==> src/rtl/alu_uart_master_if.sv <==
// Command/response handshake plus UART FIFO-pair signals for the ALU-over-UART
// initiator; master is the initiator's view, slave the environment's.
interface alu_uart_master_if #(
  parameter int DBIT  = 8,
  parameter int NB_OP = 6,
  parameter int NB_AB = 8
);
  logic             cmd_valid;
  logic             cmd_ready;
  logic [NB_OP-1:0] op_code;
  logic [NB_AB-1:0] data_a;
  logic [NB_AB-1:0] data_b;
  logic             resp_valid;
  logic             resp_ready;
  logic [NB_AB-1:0] result;
  logic             timeout_err;
  logic             tx_full;
  logic             wr_uart;
  logic [DBIT-1:0]  w_data;
  logic             rx_empty;
  logic             rd_uart;
  logic [DBIT-1:0]  r_data;

  modport master (
    input  cmd_valid, op_code, data_a, data_b, resp_ready,
    input  tx_full, rx_empty, r_data,
    output cmd_ready, resp_valid, result, timeout_err,
    output wr_uart, w_data, rd_uart
  );

  modport slave (
    output cmd_valid, op_code, data_a, data_b, resp_ready,
    output tx_full, rx_empty, r_data,
    input  cmd_ready, resp_valid, result, timeout_err,
    input  wr_uart, w_data, rd_uart
  );
endinterface

==> src/rtl/alu_uart_master.sv <==
// Host-side ALU-over-UART initiator: pushes op, A, B into the TX FIFO, waits
// (bounded) for one result byte from the RX FIFO and returns it as a response.
module alu_uart_master #(
  parameter int DBIT           = 8,
  parameter int NB_OP          = 6,
  parameter int NB_AB          = 8,
  parameter int NB_TO          = 20,
  parameter int TIMEOUT_CYCLES = 1000000
) (
  input  logic               clk,
  input  logic               reset,
  alu_uart_master_if.master  bus
);

  typedef enum logic [2:0] {
    IDLE,
    SEND_OP,
    SEND_A,
    SEND_B,
    WAIT_RES,
    DONE
  } state_t;

  localparam logic [NB_TO-1:0] TO_LAST = NB_TO'(TIMEOUT_CYCLES - 1);

  state_t           state_reg, state_next;
  logic [NB_OP-1:0] op_reg, op_next;
  logic [NB_AB-1:0] a_reg, a_next;
  logic [NB_AB-1:0] b_reg, b_next;
  logic [NB_AB-1:0] result_reg, result_next;
  logic             timeout_err_reg, timeout_err_next;
  logic             resp_valid_reg, resp_valid_next;
  logic [NB_TO-1:0] cnt_reg, cnt_next;

  logic             cmd_ready;
  logic             wr_uart;
  logic             rd_uart;
  logic [DBIT-1:0]  w_data;

  always_ff @(posedge clk or posedge reset) begin
    if (reset) begin
      state_reg       <= IDLE;
      op_reg          <= '0;
      a_reg           <= '0;
      b_reg           <= '0;
      result_reg      <= '0;
      timeout_err_reg <= 1'b0;
      resp_valid_reg  <= 1'b0;
      cnt_reg         <= '0;
    end else begin
      state_reg       <= state_next;
      op_reg          <= op_next;
      a_reg           <= a_next;
      b_reg           <= b_next;
      result_reg      <= result_next;
      timeout_err_reg <= timeout_err_next;
      resp_valid_reg  <= resp_valid_next;
      cnt_reg         <= cnt_next;
    end
  end

  always_comb begin
    state_next       = state_reg;
    op_next          = op_reg;
    a_next           = a_reg;
    b_next           = b_reg;
    result_next      = result_reg;
    timeout_err_next = timeout_err_reg;
    cnt_next         = cnt_reg;
    cmd_ready        = 1'b0;
    wr_uart          = 1'b0;
    rd_uart          = 1'b0;
    w_data           = '0;

    case (state_reg)
      IDLE: begin
        cmd_ready = 1'b1;
        // Anything left in RX here is stale (late reply or noise): drop it.
        rd_uart   = !bus.rx_empty;
        if (bus.cmd_valid) begin
          op_next    = bus.op_code;
          a_next     = bus.data_a;
          b_next     = bus.data_b;
          state_next = SEND_OP;
        end
      end
      SEND_OP: begin
        w_data  = DBIT'(op_reg);
        wr_uart = !bus.tx_full;
        if (!bus.tx_full) state_next = SEND_A;
      end
      SEND_A: begin
        w_data  = DBIT'(a_reg);
        wr_uart = !bus.tx_full;
        if (!bus.tx_full) state_next = SEND_B;
      end
      SEND_B: begin
        w_data  = DBIT'(b_reg);
        wr_uart = !bus.tx_full;
        if (!bus.tx_full) begin
          cnt_next   = '0;
          state_next = WAIT_RES;
        end
      end
      WAIT_RES: begin
        cnt_next = (cnt_reg == TO_LAST) ? cnt_reg : cnt_reg + NB_TO'(1);
        // A byte arriving on the final count still counts as a result.
        if (!bus.rx_empty) begin
          rd_uart          = 1'b1;
          result_next      = NB_AB'(bus.r_data);
          timeout_err_next = 1'b0;
          state_next       = DONE;
        end else if (cnt_reg == TO_LAST) begin
          result_next      = '0;
          timeout_err_next = 1'b1;
          state_next       = DONE;
        end
      end
      DONE: begin
        if (bus.resp_ready) state_next = IDLE;
      end
      default: state_next = IDLE;
    endcase

    resp_valid_next = (state_next == DONE);
  end

  assign bus.cmd_ready   = cmd_ready;
  assign bus.wr_uart     = wr_uart & ~reset;
  assign bus.rd_uart     = rd_uart & ~reset;
  assign bus.w_data      = w_data;
  assign bus.resp_valid  = resp_valid_reg;
  assign bus.result      = result_reg;
  assign bus.timeout_err = timeout_err_reg;

endmodule

==> src/flat_wrapper.sv <==
// flat-port wrapper written by rule: the top's interface ports become plain ports
module alu_uart_master_flat 
#(
  parameter int DBIT           = 8,
  parameter int NB_OP          = 6,
  parameter int NB_AB          = 8,
  parameter int NB_TO          = 20,
  parameter int TIMEOUT_CYCLES = 1000000
)
  (clk, reset, bus_cmd_valid, bus_op_code, bus_data_a, bus_data_b, bus_resp_ready, bus_tx_full, bus_rx_empty, bus_r_data, bus_cmd_ready, bus_resp_valid, bus_result, bus_timeout_err, bus_wr_uart, bus_w_data, bus_rd_uart);
  alu_uart_master_if #(.DBIT(DBIT), .NB_OP(NB_OP), .NB_AB(NB_AB)) bus_i ();
  input  logic clk;
  input  logic reset;
  input wire logic [$bits(bus_i.cmd_valid)-1:0] bus_cmd_valid;
  input wire logic [$bits(bus_i.op_code)-1:0] bus_op_code;
  input wire logic [$bits(bus_i.data_a)-1:0] bus_data_a;
  input wire logic [$bits(bus_i.data_b)-1:0] bus_data_b;
  input wire logic [$bits(bus_i.resp_ready)-1:0] bus_resp_ready;
  input wire logic [$bits(bus_i.tx_full)-1:0] bus_tx_full;
  input wire logic [$bits(bus_i.rx_empty)-1:0] bus_rx_empty;
  input wire logic [$bits(bus_i.r_data)-1:0] bus_r_data;
  output wire logic [$bits(bus_i.cmd_ready)-1:0] bus_cmd_ready;
  output wire logic [$bits(bus_i.resp_valid)-1:0] bus_resp_valid;
  output wire logic [$bits(bus_i.result)-1:0] bus_result;
  output wire logic [$bits(bus_i.timeout_err)-1:0] bus_timeout_err;
  output wire logic [$bits(bus_i.wr_uart)-1:0] bus_wr_uart;
  output wire logic [$bits(bus_i.w_data)-1:0] bus_w_data;
  output wire logic [$bits(bus_i.rd_uart)-1:0] bus_rd_uart;
  assign bus_i.cmd_valid = bus_cmd_valid;
  assign bus_i.op_code = bus_op_code;
  assign bus_i.data_a = bus_data_a;
  assign bus_i.data_b = bus_data_b;
  assign bus_i.resp_ready = bus_resp_ready;
  assign bus_i.tx_full = bus_tx_full;
  assign bus_i.rx_empty = bus_rx_empty;
  assign bus_i.r_data = bus_r_data;
  assign bus_cmd_ready = bus_i.cmd_ready;
  assign bus_resp_valid = bus_i.resp_valid;
  assign bus_result = bus_i.result;
  assign bus_timeout_err = bus_i.timeout_err;
  assign bus_wr_uart = bus_i.wr_uart;
  assign bus_w_data = bus_i.w_data;
  assign bus_rd_uart = bus_i.rd_uart;
  alu_uart_master #(.DBIT(DBIT), .NB_OP(NB_OP), .NB_AB(NB_AB), .NB_TO(NB_TO), .TIMEOUT_CYCLES(TIMEOUT_CYCLES)) u_core (.clk(clk), .reset(reset), .bus(bus_i));
endmodule
==> config.mk <==
export PLATFORM = ihp-sg13g2
export DESIGN_NAME = alu_uart_master_flat
export DESIGN_NICKNAME = d
export VERILOG_FILES = /design/src/rtl/alu_uart_master_if.sv /design/src/rtl/alu_uart_master.sv /design/src/flat_wrapper.sv
export SDC_FILE = /design/constraint.sdc
export NUM_CORES = 1
export LEC_CHECK = 0
export ABC_AREA = 1
export BUFFER_PORTS_ARGS = -buffer_cell sg13g2_buf_2
export CAP_MARGIN = 10
export CORE_MARGIN = 25
export CORE_UTILIZATION = 30
export CTS_CLUSTER_DIAMETER = 50
export DETAILED_ROUTE_END_ITERATION = 6
export GPL_ROUTABILITY_DRIVEN = 0
export SLEW_MARGIN = 40
export SYNTH_ARGS = -nofsm -noshare
export SYNTH_HDL_FRONTEND = slang
export SYNTH_SLANG_ARGS = --single-unit
==> constraint.sdc <==
create_clock -name clk -period 1.75 [get_ports clk]
set_input_delay 0.35 -clock clk [delete_from_list [all_inputs] [get_ports clk]]
set_output_delay 0.35 -clock clk [all_outputs]
set_load 0.01 [all_outputs]
==> out/qor.csv, run 1 <==
metric;value;unit
post-layout util;36.1;%
WP data arrival;1.16;ns
setup violators final;0;
Num Clock Sinks;55;
global-route wire length before repair;13700;um
Mean Syn Cell Area;17.2;um^2
global route total overflow;0;
max-slew violation count;0;
post-DR vias/cell;5.66;
setup bufs post-CTS;0;
CTS tree;done;
R2R cell count;10;
ANT cells;0;
I/O pins;57;
max-cap violations;0;
Post-Syn Nets;305;
Tmin final;1.51;ns
Cells after Synth;269;
drt pass-1 iters;4;
fin crit share;86.1;%
Final ANT Viol Nets;0;
Clock power frac;11.0;%
share of the synthesized area in the top cell type;58.1;%
WL Metal2;4600;um
CP Class;reg2out;
largest area contributor in the netlist;dfrbpq_1;
Reg2Reg Capture Point;u_core.cnt_reg[19];
synth warn;1;
top cells by area, synth;dfrbpq_1 58%, mux2_1 7.8%, nand2_1 7.0%;
Flop pwr share;62.5;%
Leakage;0.620;uW
Int Power;3060;uW
DR iter-0 viols;96;
fraction of layout cells with a size suffix above 1;22.1;%
routed vias;1999;
CP Capture Type;output port;
overall fraction of global-route tracks in use;3.95;%
CTS Hold Bufs;0;
Post-DP HPWL;7140;um
vias in the first global route;2104;
CP Launch Type;flip-flop;
hold_sp;bus_r_data[6];
Worst R2R Setup Slack;0.36;ns
Total Wirelength;8720;um
combinational share of power;26.5;%
row cnt;32;
Port Buffer Count;56;
setup TNS;0;ns
Metal3 wire length;3990;um
clock root buffer;buf_4;
dpl ws;0.388;ns
PwrDens;747;nW/um^2
hold crit path type;in2reg;
area grow syn2layout;16.7;%
H-tree depth;3;
Initial Util;31.0;%
nets;390;
Worst EP required;1.40;ns
Synth Register Bits;55;
num tapcells;0;
R2R Path Start;u_core.cnt_reg[0];
Mapped Area;4640;um^2
CTS max path bufs;2;
Worst Max-Slew Pin Slew;0.264;ns
cts bufs inserted;9;
Yosys cell types;26;
CTS clk-pin slew, worst paths;0.05;ns
status;completed;
Hold Crit Depth;3;
Max Fclk;664;MHz
WL per Instance;24.7;um
Fin. Hold Viols;0;
drt drc;0;
Clock Latency Late Sink;0.23;ns
initial antenna violation count;0;
max reg flops;20;
unrepaired setup endpoints after global routing;no;
hold_ws;0.289;ns
die height;174;um
worst-path fanout max;8;
Hold EP;u_core.bus.result[6];
# fillers;967;
Psw;980;uW
pin count of the biggest net entering global routing;9;
Seq/Total Area, Yosys;58.1;%
Max IR drop VDD;4.64;mV
Slew headroom;89.5;%
Die X;174;um
max-fanout violation count;0;
core area;15000;um^2
Die Area;30400;um^2
Switching Share;24.2;%
Setup Skew;0.00269;ns
Metal4 WL;131;um
# resized after CTS;0;
final worst slack;0.244;ns
==> cell usage after synthesis (all sizes together) <==
library cell	instances
buf	4
a21oi	11
o21ai	23
nor4	2
nor3	14
nand4	5
nor2	26
nor2b	6
xnor2	1
nand2	45
nand3b	1
dfrbpq	55
nand3	15
a221oi	1
mux2	20
and2	2
a22oi	1
inv	37
==> power groups by stage <==
| stage | Combinational (uW) | Clock, uW | Sequential, uW |
|---|---|---|---|
| floorplan | 664 | 0 | 2530 |
| detailed placement | 1100 | 0 | 2560 |
| CTS | 1100 | 459 | 2530 |
| global route | 1210 | 510 | 2570 |
| finish | 1070 | 444 | 2530 |
| global placement | 1080 | 0 | 2550 |
==> placed cells by master, fill, tap and decap left out, types with 5 or more instances in the layout <==
cell type and n:
nand3_1 15, nand2_1 45, nor2_1 23, o21ai_1 23, mux2_1 20, buf_4 9
buf_2 57, buf_1 21, nor3_1 12, a21oi_1 10, nand4_1 5, dfrbpq_1 55
inv_1 36
==> metrics by stage <==
stage                     power [uW]  area (um^2)  instances
final                           4040         5410        353
after global routing            4290         5410        353
after CTS                       4090         5410        353
after detailed placement        3650         5280        343
after global placement          3620         5280        343
after floorplan                 3200         4640        269
==> layout make-up <==
class | instances | area (um^2) | area share (%)
Timing Repair Buffer | 78 | 670 | 12.4
Multi-Input combinational cell | 173 | 1700 | 31.5
Inverter | 37 | 209 | 3.86
Clock buffer | 9 | 131 | 2.41
Sequential cell | 55 | 2690 | 49.8
Clock inverter | 1 | 5.44 | 0.101
==> worst max-delay path: stages, from the launching register on <==
cell and delay, ns:
dfrbpq_1 0.21, nor2b_2 0.13, nand2_1 0.13, inv_1 0.21, nand2_1 0.09, nand3_1 0.06
buf_2 0.09
==> worst max path at each step <==
stage | slack (ns) | from | end | cells after the start
floorplan | 0.23 | reset | u_core.a_reg[0] | 1
global placement | 0.43 | u_core.state_reg[1] | u_core.cnt_reg[6] | 7
detailed placement | 0.39 | u_core.state_reg[1] | u_core.cnt_reg[6] | 7
CTS | 0.21 | u_core.state_reg[1] | bus_w_data[1] | 6
global route | 0.1 | u_core.state_reg[1] | bus_w_data[7] | 7
finish | 0.24 | u_core.state_reg[1] | bus_w_data[1] | 6
==> cells by family after synthesis <==
kind of cell    after synthesis  share of synthesized area, %
compound gates               36                          7.32
xor+xnor                      1                         0.313
buf+inv                      41                          5.16
flops                        55                          58.1
mux                          20                          7.82
simple gates                116                          21.3
==> routing by layer <==
metal	vias to the layer above	GRT usage, %	share of wire [%]
Metal4	0	0	1.5
Metal2	865	9.48	53
Metal1	1103	-	-
Metal3	31	6.63	46
Metal5	-	0	0
Power figures use the tool's default switching activity.
==> run 2: changes to the inputs <==
PLACE_DENSITY = 0.46   (was unset)
==> run 2 against run 1 <==
Die area is the same. Worst setup slack lost 0.034 ns. Sequential cell count is the same. Combinational power is essentially flat. Clock power grew 3%. First-iteration DRC count shrank 36%. Wire length grew 5.4%. Cell area shrank 0.40%. Sequential power is essentially flat. Critical endpoint unchanged. Largest cell class unchanged. Largest power group unchanged.
==> out/qor.csv, run 2 (synthesis gave the netlist of run 1 again) <==
metric;value;unit;change
WP data arrival;1.19;ns;was 1.16 ns
max-cap violations;0;;unchanged
Worst EP required;1.40;ns;about the same
setup violators final;0;;unchanged
Leakage;0.621;uW;was 0.620 uW
CP Capture Type;output port;;unchanged
Die X;174;um;unchanged
post-DR vias/cell;5.60;;was 5.66
WL Metal2;4840;um;was 4600 um
core area;15000;um^2;unchanged
initial antenna violation count;0;;unchanged
CP Launch Type;flip-flop;;unchanged
max-slew violation count;0;;unchanged
Initial Util;31.0;%;unchanged
Clock Latency Late Sink;0.23;ns;about the same
fin crit share;88.0;%;was 86.1%
vias in the first global route;2162;;was 2,104
Flop pwr share;62.4;%;was 62.5%
Psw;987;uW;was 980 uW
drt pass-1 iters;4;;unchanged
hold crit path type;in2reg;;unchanged
most common cell after layout, fill and taps aside;buf_2;;unchanged
clock root buffer;buf_4;;unchanged
H-tree depth;3;;unchanged
ANT cells;0;;unchanged
max reg flops;20;;unchanged
routed vias;1954;;was 1,999
PwrDens;751;nW/um^2;was 747 nW/um^2
Int Power;3060;uW;about the same
highest-count cells in the layout ignoring fill and taps;57 x buf_2, 55 x dfrbpq_1, 45 x nand2_1;;unchanged
pin count of the biggest net entering global routing;9;;unchanged
Switching Share;24.4;%;was 24.2%
max-fanout violation count;0;;unchanged
Max IR drop VDD;4.73;mV;was 4.64 mV
final worst slack;0.210;ns;was 0.244 ns
dpl ws;0.359;ns;was 0.388 ns
Post-DP HPWL;7310;um;was 7140 um
Num Clock Sinks;55;;unchanged
DR iter-0 viols;61;;was 96
Clock power frac;11.3;%;was 11.0%
dpl cells;339;;was 343
CTS Hold Bufs;0;;unchanged
WL per Instance;26.3;um;was 24.7 um
I/O pins;57;;unchanged
global route total overflow;0;;unchanged
Worst Max-Slew Pin Slew;0.275;ns;was 0.264 ns
nets;386;;was 390
unrepaired setup endpoints after global routing;no;;unchanged
overall fraction of global-route tracks in use;4.24;%;was 3.95%
Slew headroom;89.0;%;was 89.5%
hold_ws;0.287;ns;was 0.289 ns
Total Wirelength;9190;um;was 8720 um
post-layout util;36.0;%;was 36.1%
Metal4 WL;73;um;was 131 um
fraction of layout cells with a size suffix above 1;22.6;%;was 22.1%
Final ANT Viol Nets;0;;unchanged
combinational share of power;26.3;%;was 26.5%
cts bufs inserted;9;;unchanged
setup TNS;0;ns;unchanged
drt drc;0;;unchanged
Die Area;30400;um^2;unchanged
Max Fclk;649;MHz;was 664 MHz
CP Class;reg2out;;unchanged
Fin. Hold Viols;0;;unchanged
area grow syn2layout;16.2;%;was 16.7%
worst-path fanout max;8;;unchanged
Metal3 wire length;4280;um;was 3990 um
row cnt;32;;unchanged
Setup Skew;0.00393;ns;was 0.00269 ns
# resized after CTS;0;;unchanged
CTS tree;done;;unchanged
setup bufs post-CTS;0;;unchanged
status;completed;;unchanged
CTS clk-pin slew, worst paths;0.05;ns;about the same
Port Buffer Count;56;;unchanged
CTS max path bufs;2;;unchanged
num tapcells;0;;unchanged
final non-filler cell total;349;;was 353
die height;174;um;unchanged
global-route wire length before repair;14300;um;was 13,700 um
Tmin final;1.54;ns;was 1.51 ns
run 2: critical path: stages (launching register included):
cell      delay (ns)
dfrbpq_1        0.21
nor2b_2         0.14
nand2_1         0.15
inv_1           0.22
nand2_1         0.09
nand3_1         0.06
buf_2           0.09
run 2: power groups by stage:
| stage | logic (uW) | clock network (uW) | registers, uW |
|---|---|---|---|
| final | 1070 | 457 | 2530 |
| after detailed placement | 1100 | 0 | 2560 |
| after CTS | 1110 | 482 | 2530 |
| after floorplan | 664 | 0 | 2530 |
| after global routing | 1220 | 527 | 2570 |
| after global placement | 1090 | 0 | 2550 |
run 2: area by class of cell:
cell class | count | area (um^2)
clock buffer | 9 | 131
sequential | 55 | 2690
timing repair buffer | 74 | 648
fill | 979 | 9590
inverter | 37 | 209
clock inverter | 1 | 5.44
multi-input combinational | 173 | 1700
run 2: path summary, 6_finish.rpt:
check | slack, ns | end | start | cells past startpoint
min in group asynchronous | 0.47 | u_core.cnt_reg[5] | reset | 2
max in group asynchronous | 0.85 | u_core.op_reg[4] | reset | 4
max reg2reg | 0.36 | u_core.cnt_reg[6] | u_core.state_reg[1] | 7
min reg2reg | 0.29 | u_core.bus.result[4] | u_core.bus.result[4] | 2
min | 0.29 | u_core.b_reg[7] | bus_data_b[7] | 3
max | 0.21 | bus_w_data[1] | u_core.state_reg[1] | 6
run 2: metal layers:
layer,part of all wire (%),GRT usage [%]
Metal5,0.022,0
Metal4,0.79,0
Metal3,47,7.05
Metal2,53,10.3
run 2: through the flow:
| stage | total power, uW | area [um^2] |
|---|---|---|
| after floorplan | 3200 | 4640 |
| after global placement | 3650 | 5250 |
| after detailed placement | 3660 | 5250 |
| after CTS | 4120 | 5390 |
| after global routing | 4310 | 5390 |
| final | 4050 | 5390 |
==> run 3: changes to the inputs <==
ABC_AREA = unset   (was 1)
PLACE_DENSITY = 0.45   (was 0.46)
clock period = 1.9 ns   (was 1.75 ns; I/O delays follow)
==> run 3 against run 2 <==
Clock skew grew 0.00097 ns. Utilization decreased by 1.4 points. Critical path depth is 1 lower. Critical endpoint is now bus_w_data[5]. Largest cell class unchanged.
==> out/qor.csv, run 3 <==
metric;value;unit;change
status;completed;;unchanged
drt pass-1 iters;4;;unchanged
largest area contributor in the netlist;dfrbpq_1;;unchanged
Worst EP required;1.52;ns;was 1.40 ns
setup violators final;0;;unchanged
Setup Skew;0.00490;ns;was 0.00393 ns
Metal2 Track Usage GR;10.7;%;was 10.3%
Synth Register Bits;55;;unchanged
Post-Syn Nets;321;;was 305
area grow syn2layout;12.0;%;was 16.2%
CTS clk-pin slew, worst paths;0.05;ns;about the same
GRT Metal3 Usage;7.55;%;was 7.05%
Max IR drop VDD;5.07;mV;was 4.73 mV
unrepaired setup endpoints after global routing;no;;unchanged
initial antenna violation count;0;;unchanged
Worst Max-Slew Pin Slew;0.280;ns;was 0.275 ns
cts bufs inserted;9;;unchanged
WP buf/inv;2;;unchanged
PwrDens;635;nW/um^2;was 751 nW/um^2
drt drc;0;;unchanged
overall fraction of global-route tracks in use;4.48;%;was 4.24%
clock root buffer;buf_4;;unchanged
row cnt;34;;was 32
synth warn;1;;unchanged
fraction of layout cells with a size suffix above 1;19.6;%;was 22.6%
CTS Hold Bufs;0;;unchanged
# resized after CTS;0;;unchanged
CTS tree;done;;unchanged
crit-path cells;buf_1 -> nor2b_1 -> a22oi_1 -> nor2_1 -> buf_2;;was nor2b_2 -> nand2_1 -> inv_1 -> nand2_1 -> nand3_1 -> buf_2
CP Class;reg2out;;unchanged
most common cell after layout, fill and taps aside;buf_2;;unchanged
Yosys cell types;29;;was 26
Fin. Hold Viols;0;;unchanged
vias in the first global route;2463;;was 2,162
Initial Util;30.9;%;was 31.0%
Compound-Gate Fraction of Synth Area;8.96;%;was 7.32%
Largest delay share family, worst path;simple AND/OR/NAND/NOR gates;;unchanged
highest-count cells in the layout ignoring fill and taps;57 x buf_2, 55 x dfrbpq_1, 39 x mux2_1;;was 57 x buf_2, 55 x dfrbpq_1, 45 x nand2_1
ANT cells;0;;unchanged
setup TNS;0;ns;unchanged
hold crit path type;reg2reg;;was in2reg
top cells by area, synth;dfrbpq_1 52%, mux2_1 14%, nor2_1 3.6%;;was dfrbpq_1 58%, mux2_1 7.8%, nand2_1 7.0%
global-route wire length before repair;16600;um;was 14,300 um
Metal4 GRT Util;0;%;unchanged
routed vias;2256;;was 1,954
max reg flops;20;;unchanged
max-slew violation count;0;;unchanged
global route hottest layer;Metal2;;unchanged
mux contribution to synthesized area;13.6;%;was 7.82%
Slew headroom;88.8;%;was 89.0%
Num Clock Sinks;55;;unchanged
crit-path max cell delay;0.29;ns;was 0.22 ns
core area;16800;um^2;was 15,000 um^2
Mapped Area;5200;um^2;was 4640 um^2
Port Buffer Count;56;;unchanged
Final ANT Viol Nets;0;;unchanged
largest family of logic cells by synthesized area;simple AND/OR/NAND/NOR gates;;unchanged
fin crit share;85.2;%;
max-fanout violation count;0;;unchanged
WP data arrival;1.24;ns;was 1.19 ns
pin count of the biggest net entering global routing;9;;unchanged
nets;394;;was 386
CP Capture Type;output port;;unchanged
I/O pins;57;;unchanged
Seq/Total Area, Yosys;51.8;%;was 58.1%
CTS max path bufs;2;;unchanged
Die Area;33000;um^2;was 30,400 um^2
most frequent cell after synthesis;dfrbpq_1;;unchanged
CP Launch Type;flip-flop;;unchanged
die height;182;um;was 174 um
Clock Latency Late Sink;0.23;ns;about the same
post-layout util;34.6;%;was 36.0%
slowest CP cell;nor2b_1;;was inv_1
# fillers;1103;;was 979
worst-path fanout max;6;;was 8
max-cap violations;0;;unchanged
share of the synthesized area in the top cell type;51.8;%;was 58.1%
H-tree depth;3;;unchanged
WL per Instance;29.8;um;was 26.3 um
Tmin final;1.62;ns;
Post-DP HPWL;8360;um;was 7310 um
Leakage;0.712;uW;was 0.621 uW
DR iter-0 viols;114;;was 61
Max Fclk;618;MHz;
global route total overflow;0;;unchanged
Post-synth top cells;55 x dfrbpq_1, 39 x mux2_1, 26 x nor2_1;;was 55 x dfrbpq_1, 45 x nand2_1, 35 x inv_1
Cells after Synth;285;;was 269
post-synthesis xor/xnor area fraction;0.558;%;was 0.313%
setup bufs post-CTS;0;;unchanged
Main synth FF type;dfrbpq_1;;unchanged
simple-gate share of the synthesized area;20.6;%;was 21.3%
post-DR vias/cell;6.32;;was 5.60
num tapcells;0;;unchanged
Mean Syn Cell Area;18.2;um^2;was 17.2 um^2
Die X;182;um;was 174 um
Total Wirelength;10600;um;was 9190 um
## run 3: report_power, final
group	internal [uW]	switching [uW]
Sequential	2070	178
Clock	176	236
Combinational	533	503
## run 3: metrics by stage
step	std cells	worst slack [ns]	hold WS [ns]	total power (uW)	cell area (um^2)
floorplan	285	0.349	0.292	3000	5200
global placement	347	0.497	0.282	3340	5690
detailed placement	347	0.478	0.286	3340	5690
CTS	357	0.250	0.300	3760	5820
global route	357	0.128	0.295	3940	5820
finish	357	0.281	0.293	3700	5820
## run 3: tightest hold or removal path, stage by stage (launching register included)
cell and delay [ns]:
dfrbpq_1 0.18, inv_1 0.03, a21oi_1 0.05
## run 3: area by class of cell
cell class	instances	area, um^2	area share [%]
Timing Repair Buffer	77	662	11.4
Clock inverter	1	5.44	0.0935
Inverter	10	54.4	0.935
Sequential cell	55	2690	46.3
Multi-Input combinational cell	205	2280	39.1
Clock buffer	9	131	2.24
## run 3: kinds of logic (layout without fill, tap and decap cells)
family,count (synthesis),after routing
simple gates,116,116
flops,55,55
compound gates,48,48
mux,39,39
buf+inv,25,97
xor+xnor,2,2
## run 3: final timing paths
check | start | endpoint | slack [ns] | cells after the start
min | u_core.bus.timeout_err | u_core.bus.timeout_err | 0.29 | 2
max in group asynchronous | reset | u_core.cnt_reg[9] | 0.90 | 4
max reg2reg | u_core.state_reg[1] | u_core.op_reg[3] | 0.48 | 6
max | u_core.state_reg[1] | bus_w_data[5] | 0.28 | 5
min reg2reg | u_core.bus.timeout_err | u_core.bus.timeout_err | 0.29 | 2
min in group asynchronous | reset | u_core.bus.result[0] | 0.43 | 2
## run 3: per-layer routing
layer | up-vias | wire [um]
Metal1 | 1201 | -
Metal2 | 1031 | 5520
Metal3 | 24 | 4990
Metal4 | 0 | 132
Metal5 | - | 0
